**config.mk**
```make
export PLATFORM = asap7
export DESIGN_NAME = disp_arbiter
export DESIGN_NICKNAME = d
export VERILOG_FILES = /design/src/rtl/disp_pkg.sv /design/src/rtl/rr_pick.sv /design/src/rtl/disp_arbiter.sv
export SDC_FILE = /design/constraint.sdc
export NUM_CORES = 1
export LEC_CHECK = 0
export BUFFER_PORTS_ARGS = -buffer_cell BUFx2_ASAP7_75t_R
export CAP_MARGIN = 15
export CORE_MARGIN = 3
export CORE_UTILIZATION = 60
export CORNER = WC
export CTS_CLUSTER_SIZE = 10
export DETAILED_ROUTE_END_ITERATION = 8
export PLACE_DENSITY = 0.92
export SYNTH_ARGS = -nofsm -noshare
export SYNTH_HDL_FRONTEND = slang
export SYNTH_SLANG_ARGS = --single-unit
```
**constraint.sdc**
```tcl
# times in ps, capacitances in fF
create_clock -name clk -period 840 [get_ports clk]
set_input_delay 168 -clock clk [delete_from_list [all_inputs] [get_ports clk]]
set_output_delay 168 -clock clk [all_outputs]
set_load 2 [all_outputs]
```
**src/rtl/disp_pkg.sv**
```systemverilog
// Shared types and constants for the display arbiter: source count, FSM
// encoding and small helpers for one-hot grants and source data slicing.
package disp_pkg;

    localparam int N_SRC       = 4;
    localparam int SRC_W       = 16;
    localparam int IDX_W       = 2;
    localparam int CNT_W       = 16;
    localparam int DWELL_DEF   = 50000;

    typedef enum logic {
        IDLE = 1'b0,
        SHOW = 1'b1
    } state_t;

    function automatic logic [N_SRC-1:0] idx_onehot(input logic [IDX_W-1:0] idx);
        return N_SRC'(1) << idx;
    endfunction

    function automatic logic [SRC_W-1:0] src_slice(input logic [N_SRC*SRC_W-1:0] d,
                                                   input logic [IDX_W-1:0]       idx);
        return d[{idx, 4'b0000} +: SRC_W];
    endfunction

endpackage

```
**src/rtl/rr_pick.sv**
```systemverilog
// Combinational round-robin picker: first requester after i_cur, wrapping,
// with i_cur itself searched last.
module rr_pick
    import disp_pkg::*;
(
    input  logic [N_SRC-1:0] i_req,
    input  logic [IDX_W-1:0] i_cur,
    output logic [IDX_W-1:0] o_idx,
    output logic             o_found
);

    logic [IDX_W-1:0] w_cand;

    always_comb begin
        o_idx   = i_cur;
        o_found = 1'b0;
        w_cand  = i_cur;
        for (int k = 1; k <= N_SRC; k++) begin
            w_cand = IDX_W'(i_cur + IDX_W'(k));
            if (!o_found && i_req[w_cand]) begin
                o_idx   = w_cand;
                o_found = 1'b1;
            end
        end
    end

endmodule

```
**src/rtl/disp_arbiter.sv**
```systemverilog
// Time-sliced arbiter that hands a 4-digit hex display to one of four sources,
// rotating every DWELL cycles, with lock and immediate hand-off on request drop.
module disp_arbiter
    import disp_pkg::*;
#(
    parameter int unsigned DWELL = DWELL_DEF
) (
    input  logic                   clk,
    input  logic                   rst,
    input  logic [N_SRC-1:0]       req,
    input  logic [N_SRC*SRC_W-1:0] data,
    input  logic                   lock,
    output logic [SRC_W-1:0]       digit,
    output logic [N_SRC-1:0]       grant,
    output logic [IDX_W-1:0]       owner,
    output logic                   valid
);

    localparam logic [CNT_W-1:0] DWELL_M1 = CNT_W'(DWELL - 1);

    state_t           r_state;
    logic [CNT_W-1:0] r_cnt;
    logic [SRC_W-1:0] r_digit;
    logic [N_SRC-1:0] r_grant;
    logic [IDX_W-1:0] r_owner;
    logic             r_valid;

    logic [IDX_W-1:0] w_cur;
    logic [IDX_W-1:0] w_pick;
    logic             w_found;
    logic             w_expire;
    logic             w_own_req;
    logic             w_switch;

    // Searching from index 3 in IDLE turns the rotation order into lowest-index-first.
    assign w_cur     = (r_state == SHOW) ? r_owner : IDX_W'(N_SRC - 1);
    assign w_expire  = (r_cnt == DWELL_M1);
    assign w_own_req = req[r_owner];
    assign w_switch  = !w_own_req || (!lock && w_expire);

    rr_pick u_pick (
        .i_req   (req),
        .i_cur   (w_cur),
        .o_idx   (w_pick),
        .o_found (w_found)
    );

    always_ff @(posedge clk) begin
        if (rst) begin
            r_state <= IDLE;
            r_cnt   <= '0;
            r_digit <= '0;
            r_grant <= '0;
            r_owner <= '0;
            r_valid <= 1'b0;
        end else begin
            case (r_state)
                IDLE: begin
                    if (w_found) begin
                        r_state <= SHOW;
                        r_cnt   <= '0;
                        r_owner <= w_pick;
                        r_grant <= idx_onehot(w_pick);
                        r_valid <= 1'b1;
                        r_digit <= src_slice(data, w_pick);
                    end
                end
                SHOW: begin
                    if (!w_found) begin
                        r_state <= IDLE;
                        r_cnt   <= '0;
                        r_owner <= '0;
                        r_grant <= '0;
                        r_valid <= 1'b0;
                        r_digit <= '0;
                    end else if (w_switch) begin
                        // Dropped request or expiry share one pick; lock cannot hold a dropped owner.
                        r_cnt   <= '0;
                        r_owner <= w_pick;
                        r_grant <= idx_onehot(w_pick);
                        r_digit <= src_slice(data, w_pick);
                    end else begin
                        if (!lock)
                            r_cnt <= r_cnt + CNT_W'(1);
                        r_digit <= src_slice(data, r_owner);
                    end
                end
                default: begin
                    r_state <= IDLE;
                    r_cnt   <= '0;
                    r_owner <= '0;
                    r_grant <= '0;
                    r_valid <= 1'b0;
                    r_digit <= '0;
                end
            endcase
        end
    end

    assign digit = r_digit;
    assign grant = r_grant;
    assign owner = r_owner;
    assign valid = r_valid;

endmodule

```
==> results.sh, run 1 <==
export IMPL_crit_buf_inv=3
export IMPL_cts_tree="built"
export IMPL_cts_max_path_buffers=2
export IMPL_worstPathArrival_ps=811
export IMPL_setup_ws_ps=97.4
export IMPL_synth_cells=600
export IMPL_synth_area_um2=62.9
export IMPL_min_path_cells=1
export IMPL_synth_seq_cells=40
export IMPL_drc=0
export IMPL_grt_pass1_wl_um=2560
export IMPL_core_area_um2=102
export IMPL_min_to="grant[3]"
export IMPL_leakage_nw=784
export IMPL_rsz0062_at_grt="no"
export IMPL_root_buffer="BUFx2"
export IMPL_wl_per_cell_um=2.40
export IMPL_portBuffers=93
export IMPL_avgViaCountPerCell=8.15
export IMPL_clk_latency_ps=89
export IMPL_r2r_end="grant[1]"
export IMPL_async_flop_share=0
export IMPL_row_count=37
export IMPL_critPathMaxStageDelay_ps=170
export IMPL_start_kind="flop"
export IMPL_setup_viol=0
export IMPL_placedCellCount=700
export IMPL_slowest_stage="DFFHQNx1"
export IMPL_die_w_um=16.2
export IMPL_dp_hpwl_um=1240
export IMPL_outcome="completed"
export IMPL_synth_avg_cell_area_um2=0.105
export IMPL_die_y_um=16.2
export IMPL_fin_nets=704
export IMPL_dpl_worst_slack_ps=105
export IMPL_end_kind="flop"
export IMPL_finalHoldViolations=0
export IMPL_min_from="grant[3]"
export IMPL_path_cells="INVx1 > OA211x2 > OR3x1 > NOR2x2 > BUFx2 > INVx1 > AOI21x1 > AO32x1"
export IMPL_synth_area_leader_cell="DFFHQNx1"
export IMPL_ios=94
export IMPL_tightest_slew_ps=263
export IMPL_clk_pin_slew_ps=69
export IMPL_relSlewSlack=0.178
export IMPL_worstHoldPathType="flop to flop"
export IMPL_slew_violations=0
export IMPL_crit_path_max_fanout=16
export IMPL_synth_commonest_cells="AND3x1 (103), BUFx2 (67), INVx1 (54), AND2x2 (40), DFFHQNx1 (40)"
export IMPL_seq_area_frac_synth=0.185
export IMPL_vdd_ir_drop_max_v=0.00179
export IMPL_vias=5772
export IMPL_path_delay_family="compound AO/OA/AOI/OAI gates"
export IMPL_drt_iter0_markers=262
export IMPL_required_ps=909
export IMPL_clock_sinks=40
export IMPL_gp_congestion=0.548
export IMPL_final_util=0.663
export IMPL_min_period_ps=743
export IMPL_finalNonFillerCells=708
export IMPL_antenna_cells=0
export IMPL_syn_nets=671
export IMPL_drt_total_wl_um=1700
export IMPL_whs_ps=76.8
export IMPL_maxCapViolCount=0
export IMPL_htreeDepth=2
export IMPL_design_die_area_um2=264
export IMPL_ys_top_cells_by_area="DFFHQNx1 (19%), AND3x1 (14%), BUFx2 (7.8%)"
export IMPL_fin_skew_ps=9.78
export IMPL_area_delta_synth_final_pct=7.37
export IMPL_layout_drive_gt1_share=0.390
export IMPL_crit_top_cell="INVx1"
export IMPL_r2r_start="owner[1]"
export IMPL_cts_setup_buffers=0
export IMPL_firstDrtPassIters=6
export IMPL_grt_total_usage=0.0730
export IMPL_power_density_nw_per_um2=4470
export IMPL_p_total_mw=0.302
export IMPL_cts_buffers=5
export IMPL_yosysMostFrequentCell="AND3x1"
export IMPL_period_share=0.884
export IMPL_final_area_um2=67.6
export IMPL_synth_top_area_share=0.185
export IMPL_placed_area_um2=66.9
export IMPL_dominantRegCellSynth="DFFHQNx1"
export IMPL_max_freq_mhz=1350
export IMPL_grt_max_degree=84
export IMPL_reg2reg_setup_slack_ps=97
export IMPL_grt_pass1_vias=5092
export IMPL_worstSetupPathType="flop to flop"
export IMPL_finalSetupTns_ps=0
export IMPL_cts_hold_buf=0
export IMPL_synth_cell_type_count=35
export IMPL_r2r_cells=8
export IMPL_ctsResizeCount=0
export IMPL_initial_core_util=0.617
export IMPL_ys_warnings_count=1
export IMPL_final_antenna_net_count=0
export IMPL_grt_overflow_total=0
==> worst reg2reg max path: stages, from the launching register on <==
cell	delay (ps)
DFFHQNx1	170
INVx1	49
OA211x2	69
OR3x1	68
NOR2x2	75
BUFx2	96
INVx1	64
AOI21x1	72
AO32x1	60
==> registers in the layout (all words and copies together) (netlist names) <==
| register | cells |
|---|---|
| r_state | 1 |
| owner | 2 |
| digit | 16 |
| grant | 4 |
| valid | 1 |
| r_cnt | 16 |
==> worst max-delay path by stage <==
stage	slack, ps	depth (start not counted)	endpoint	start
2_1_floorplan	258	9	digit[10]	lock
3_3_place_gp	118	9	grant[1]	req[2]
3_5_place_dp	105	9	grant[0]	req[2]
4_1_cts	116	8	grant[1]	owner[1]
5_1_grt	76	8	grant[1]	owner[1]
6_report	97	8	grant[1]	owner[1]
==> power by group <==
part	internal, mW	total, mW	leakage (nW)	switching (mW)
logic	0.0964	0.206	665	0.108
registers	0.0643	0.0721	110	0.00770
clock network	0.00666	0.0245	9.31	0.0178
total	0.167	0.302	784	0.134
==> layout by cell type, fill, tap and decap left out, types with 3 or more instances in the layout <==
master,synthesis,routed
OR4x1,39,39
AND2x2,40,40
INVx1,54,53
OAI21x1,30,30
AND3x1,103,103
OR2x2,21,21
OR3x1,11,11
AO32x1,20,20
AO21x1,23,22
DFFHQNx1,40,39
OA211x2,24,24
AND5x1,3,3
OA21x2,37,37
NAND2x1,23,23
BUFx2,67,104
AOI21x1,22,22
NOR2x1,11,11
OAI22x1,3,3
==> layout make-up <==
class / count / area [um2]
inverters: 55 / 2.43
flip-flops and latches: 40 / 11.7
clock buffers: 5 / 0.365
well taps: 74 / 2.16
repair buffers: 102 / 7.51
clock inverters: 3 / 0.277
fillers: 539 / 34.4
multi-input cells: 429 / 43.1
==> routing by layer <==
layer / vias to the layer above / routed length (um) / GRT usage
M1: 2196 / - / -
M2: 2961 / 510 / 0.150
M3: 532 / 775 / 0.138
M7: - / 0 / 0
M5: 2 / 132 / 0.0352
M6: 0 / 0 / 0
M4: 81 / 280 / 0.0334
==> kinds of logic (layout without fill, tap and decap cells) <==
logic type | after synthesis | count (layout) | share of synthesized area
AND/OR/NAND/NOR | 257 | 257 | 0.370
AO/OA/AOI/OAI | 168 | 168 | 0.305
buffers and inverters | 131 | 165 | 0.130
flip-flops | 40 | 40 | 0.185
XOR/XNOR | 3 | 3 | 0.00765
adder cells (fa/ha/maj) | 1 | 1 | 0.00209
No activity file was read; power rests on OpenSTA's default activity.
==> run 2, diff against run 1 <==
--- a/config.mk
+++ b/config.mk
@@ -8,11 +8,11 @@
 export BUFFER_PORTS_ARGS = -buffer_cell BUFx2_ASAP7_75t_R
 export CAP_MARGIN = 15
 export CORE_MARGIN = 3
-export CORE_UTILIZATION = 60
+export CORE_UTILIZATION = 57
 export CORNER = WC
 export CTS_CLUSTER_SIZE = 10
 export DETAILED_ROUTE_END_ITERATION = 8
-export PLACE_DENSITY = 0.92
+export PLACE_DENSITY = 0.89
 export SYNTH_ARGS = -nofsm -noshare
 export SYNTH_HDL_FRONTEND = slang
 export SYNTH_SLANG_ARGS = --single-unit
==> constraint.sdc (replaced) <==
# times in ps, capacitances in fF
create_clock -name clk -period 812 [get_ports clk]
set_input_delay 162.4 -clock clk [delete_from_list [all_inputs] [get_ports clk]]
set_output_delay 162.4 -clock clk [all_outputs]
set_load 2 [all_outputs]
==> results.sh, run 2 (synthesis gave the netlist of run 1 again) <==
export IMPL_setup_ws_ps=85.5
export IMPL_ctsResizeCount=0
export IMPL_final_antenna_net_count=0
export IMPL_clk_pin_slew_ps=70
export IMPL_crit_path_max_fanout=31
export IMPL_firstDrtPassIters=4
export IMPL_area_delta_synth_final_pct=8.50
export IMPL_wl_per_cell_um=2.43
export IMPL_row_count=38
export IMPL_final_common_cell="BUFx2"
export IMPL_grt_overflow_total=0
export IMPL_final_util=0.635
export IMPL_drc=0
export IMPL_die_w_um=16.5
export IMPL_num_fill_cells=561
export IMPL_initial_core_util=0.585
export IMPL_core_area_um2=107
export IMPL_start_kind="flop"
export IMPL_finalSetupTns_ps=0
export IMPL_worstSetupPathType="flop to flop"
export IMPL_tightest_slew_ps=250
export IMPL_finalHoldViolations=0
export IMPL_clk_latency_ps=88
export IMPL_fin_skew_ps=9.40
export IMPL_final_area_um2=68.3
export IMPL_ios=94
export IMPL_grt_total_usage=0.0724
export IMPL_required_ps=900
export IMPL_rsz0062_at_grt="no"
export IMPL_drt_total_wl_um=1740
export IMPL_dp_hpwl_um=1280
export IMPL_min_period_ps=726
export IMPL_worstHoldPathType="flop to flop"
export IMPL_power_density_nw_per_um2=4730
export IMPL_outcome="completed"
export IMPL_whs_ps=80.2
export IMPL_maxCapViolCount=0
export IMPL_end_kind="flop"
export IMPL_cts_hold_buf=0
export IMPL_vdd_ir_drop_max_v=0.00211
export IMPL_slew_violations=0
export IMPL_fin_nets=708
export IMPL_htreeDepth=2
export IMPL_period_share=0.895
export IMPL_placedCellCount=706
export IMPL_leakage_nw=798
export IMPL_seq_area_um2=11.7
export IMPL_dpl_worst_slack_ps=107
export IMPL_avgViaCountPerCell=8.15
export IMPL_cts_setup_buffers=0
export IMPL_finalNonFillerCells=714
export IMPL_setup_viol=0
export IMPL_multi_input_comb_area_um2=43.1
export IMPL_clock_sinks=40
export IMPL_portBuffers=93
export IMPL_layout_drive_gt1_share=0.393
export IMPL_dr_wl_m4_um=275
export IMPL_cts_buffers=5
export IMPL_worstPathArrival_ps=815
export IMPL_cts_tree="built"
export IMPL_grt_pass1_wl_um=2590
export IMPL_design_die_area_um2=272
export IMPL_max_freq_mhz=1380
export IMPL_gp_congestion=0.562
export IMPL_p_total_mw=0.323
export IMPL_grt_pass1_vias=5278
export IMPL_die_y_um=16.5
export IMPL_m2_length_um=519
export IMPL_dr_wl_m3_um=799
export IMPL_drt_iter0_markers=180
export IMPL_root_buffer="BUFx2"
export IMPL_cts_max_path_buffers=2
export IMPL_relSlewSlack=0.218
export IMPL_layout_common_cells="BUFx2 (107), AND3x1 (103), INVx1 (53)"
export IMPL_grt_max_degree=67
export IMPL_antenna_cells=0
export IMPL_vias=5817
export IMPL_placed_area_um2=67.3
-- run 2: cell types whose count changed in the layout (fill, tap and decap cells not counted) --
cell,change
INVx6,+1
BUFx2,+3
INVx5,-2
BUFx3,+1
BUFx24,+1
-- run 2: worst paths after layout --
path,start,endpoint,slack [ps],cells after the start
worst max-delay path,owner[0],digit[13],86,8
worst min-delay path,grant[3],grant[3],80,1
worst max register to register,owner[0],digit[13],86,8
worst min register to register,grant[3],grant[3],80,1
-- run 2: cell type report --
type / count / area share
Sequential cell: 40 / 0.171
Tap cell: 76 / 0.0325
Multi-Input combinational cell: 429 / 0.632
Inverter: 55 / 0.0357
Timing Repair Buffer: 106 / 0.114
Clock buffer: 6 / 0.0117
Clock inverter: 2 / 0.00278
-- run 2: report_power, final --
group	switching (mW)	total, mW	leakage (nW)	internal, mW
clock	0.0181	0.0340	17.8	0.0159
combinational	0.113	0.213	670	0.0996
sequential	0.00975	0.0764	110	0.0665
-- run 2: worst max-delay path, cell delays in order (launching register included) --
cell	delay, ps
DFFHQNx3	186
NAND2x1	63
OA211x2	51
OR3x1	48
NOR2x2	29
BUFx3	76
OR3x1	133
OR4x1	79
AO32x1	49
-- run 2: routing by layer --
metal	global-route usage	vias up
M1	-	2204
M2	0.149	3008
M3	0.140	523
M4	0.0313	80
M5	0.0334	2
M6	0	0
M7	0	-
==> run 3, diff against run 2 <==
--- a/config.mk
+++ b/config.mk
@@ -8,11 +8,12 @@
 export BUFFER_PORTS_ARGS = -buffer_cell BUFx2_ASAP7_75t_R
 export CAP_MARGIN = 15
 export CORE_MARGIN = 3
-export CORE_UTILIZATION = 57
+export CORE_UTILIZATION = 58
 export CORNER = WC
+export CTS_BUF_LIST = BUFx4_ASAP7_75t_R
 export CTS_CLUSTER_SIZE = 10
 export DETAILED_ROUTE_END_ITERATION = 8
-export PLACE_DENSITY = 0.89
+export PLACE_DENSITY = 0.9
 export SYNTH_ARGS = -nofsm -noshare
 export SYNTH_HDL_FRONTEND = slang
 export SYNTH_SLANG_ARGS = --single-unit
==> results.sh, run 3 (synthesis gave the netlist of run 1 again) <==
export IMPL_cts_tree="built"
export IMPL_vias=5833
export IMPL_crit_path_max_fanout=23
export IMPL_outcome="completed"
export IMPL_layout_drive_gt1_share=0.392
export IMPL_path_delay_family="compound AO/OA/AOI/OAI gates"
export IMPL_power_density_nw_per_um2=4660
export IMPL_rsz0062_at_grt="no"
export IMPL_final_antenna_net_count=0
export IMPL_min_from="grant[3]"
export IMPL_whs_ps=80.5
export IMPL_fin_nets=707
export IMPL_fin_skew_ps=4.67
export IMPL_min_period_ps=718
export IMPL_grt_total_usage=0.0740
export IMPL_p_seq_frac=0.236
export IMPL_tightest_slew_ps=239
export IMPL_portBuffers=93
export IMPL_die_w_um=16.4
export IMPL_finalSetupTns_ps=0
export IMPL_die_y_um=16.4
export IMPL_ctsResizeCount=0
export IMPL_clk_pin_slew_ps=41
export IMPL_clk_latency_ps=84
export IMPL_htreeDepth=2
export IMPL_firstDrtPassIters=4
export IMPL_avgViaCountPerCell=8.20
export IMPL_cts_buffers=5
export IMPL_power_switching_mw=0.139
export IMPL_path_cells="NAND2x1 > OA211x2 > OR3x1 > NOR2x2 > BUFx2 > INVx1 > AOI21x1 > AO32x1"
export IMPL_r2r_end="grant[1]"
export IMPL_cts_hold_buf=0
export IMPL_grt_max_degree=61
export IMPL_initial_core_util=0.608
export IMPL_combinationalPowerShare=0.674
export IMPL_grt_pass1_wl_um=2650
export IMPL_vdd_ir_drop_max_v=0.00218
export IMPL_required_ps=876
export IMPL_ios=94
export IMPL_r2r_cells=8
export IMPL_drt_iter0_markers=235
export IMPL_drt_total_wl_um=1720
export IMPL_cts_max_path_buffers=2
export IMPL_layout_common_cells="AND3x1 (103), BUFx2 (103), INVx1 (53)"
export IMPL_crit_start="owner[0]"
export IMPL_placed_area_um2=67.1
export IMPL_root_buffer="BUFx4"
export IMPL_start_kind="flop"
export IMPL_row_count=37
export IMPL_setup_viol=0
export IMPL_min_path_cells=1
export IMPL_r2r_start="owner[0]"
export IMPL_clock_sinks=40
export IMPL_finalHoldViolations=0
export IMPL_clockPowerShare=0.090
export IMPL_final_area_um2=67.9
export IMPL_slowest_stage="DFFHQNx3"
export IMPL_p_sw_frac=0.440
export IMPL_core_area_um2=104
export IMPL_maxCapViolCount=0
export IMPL_worstHoldPathType="flop to flop"
export IMPL_area_delta_synth_final_pct=7.88
export IMPL_max_freq_mhz=1390
export IMPL_worstPathArrival_ps=782
export IMPL_relSlewSlack=0.252
export IMPL_min_to="grant[3]"
export IMPL_dp_hpwl_um=1290
export IMPL_wl_per_cell_um=2.42
export IMPL_placedCellCount=703
export IMPL_grt_overflow_total=0
export IMPL_grt_pass1_vias=5315
export IMPL_drc=0
export IMPL_period_share=0.884
export IMPL_internal_power_mw=0.176
export IMPL_cts_setup_buffers=0
export IMPL_worstSetupPathType="flop to flop"
export IMPL_critPathMaxStageDelay_ps=149
export IMPL_antenna_cells=0
export IMPL_p_total_mw=0.316
export IMPL_gp_congestion=0.576
export IMPL_crit_buf_inv=2
export IMPL_slew_violations=0
export IMPL_leakage_nw=790
export IMPL_design_die_area_um2=269
export IMPL_finalNonFillerCells=711
export IMPL_reg2reg_setup_slack_ps=94
export IMPL_end_kind="flop"
run 3: cell types whose count changed in the layout (fill, tap and decap cells not counted):
cell    previous run  this run
BUFx5              1         0
BUFx4              0         5
BUFx24             1         0
BUFx3              3         2
INVx4              0         1
BUFx2            107       103
run 3: how the worst max path moves through the flow:
stage	cells after the start	slack (ps)	endpoint
2_1_floorplan	9	235	digit[10]
3_3_place_gp	9	88	grant[0]
3_5_place_dp	9	76	grant[1]
4_1_cts	8	108	grant[1]
5_1_grt	8	75	grant[1]
6_report	8	94	grant[1]
run 3: worst reg2reg max path, delay by kind of cell (launching register included):
family	cells	stage delay (ps)
AO/OA/AOI/OAI	3	195
buffers and inverters	2	172
flip-flops	1	149
AND/OR/NAND/NOR	3	183
run 3: final cells by class:
| cell class | count | area, um2 |
|---|---|---|
| inverters | 55 | 2.43 |
| flip-flops and latches | 40 | 11.7 |
| clock inverters | 3 | 0.277 |
| multi-input cells | 429 | 43.1 |
| repair buffers | 105 | 7.68 |
| well taps | 74 | 2.16 |
| clock buffers | 5 | 0.510 |
| fillers | 562 | 35.7 |
run 3: power by group through the flow:
stage	sequential (mW)	clock, mW	combinational (mW)
after CTS	0.0747	0.0286	0.212
after global placement	0.0765	0	0.209
after global routing	0.0754	0.0299	0.223
final	0.0747	0.0286	0.213
after floorplan	0.0719	0	0.195
after detailed placement	0.0768	0	0.212
run 3: metrics by stage:
step | utilization | setup slack, ps
after floorplan | - | 235
after global placement | 0.648 | 88.2
after detailed placement | 0.648 | 76.2
after CTS | 0.655 | 108
after global routing | 0.655 | 75.1
final | 0.655 | 93.8
run 3: per-layer routing:
metal / vias up / GRT usage / wire [um]
M7: - / 0 / 0
M6: 0 / 0 / 0
M1: 2202 / - / -
M4: 71 / 0.0362 / 291
M5: 2 / 0.0344 / 133
M3: 545 / 0.138 / 765
M2: 3013 / 0.153 / 528
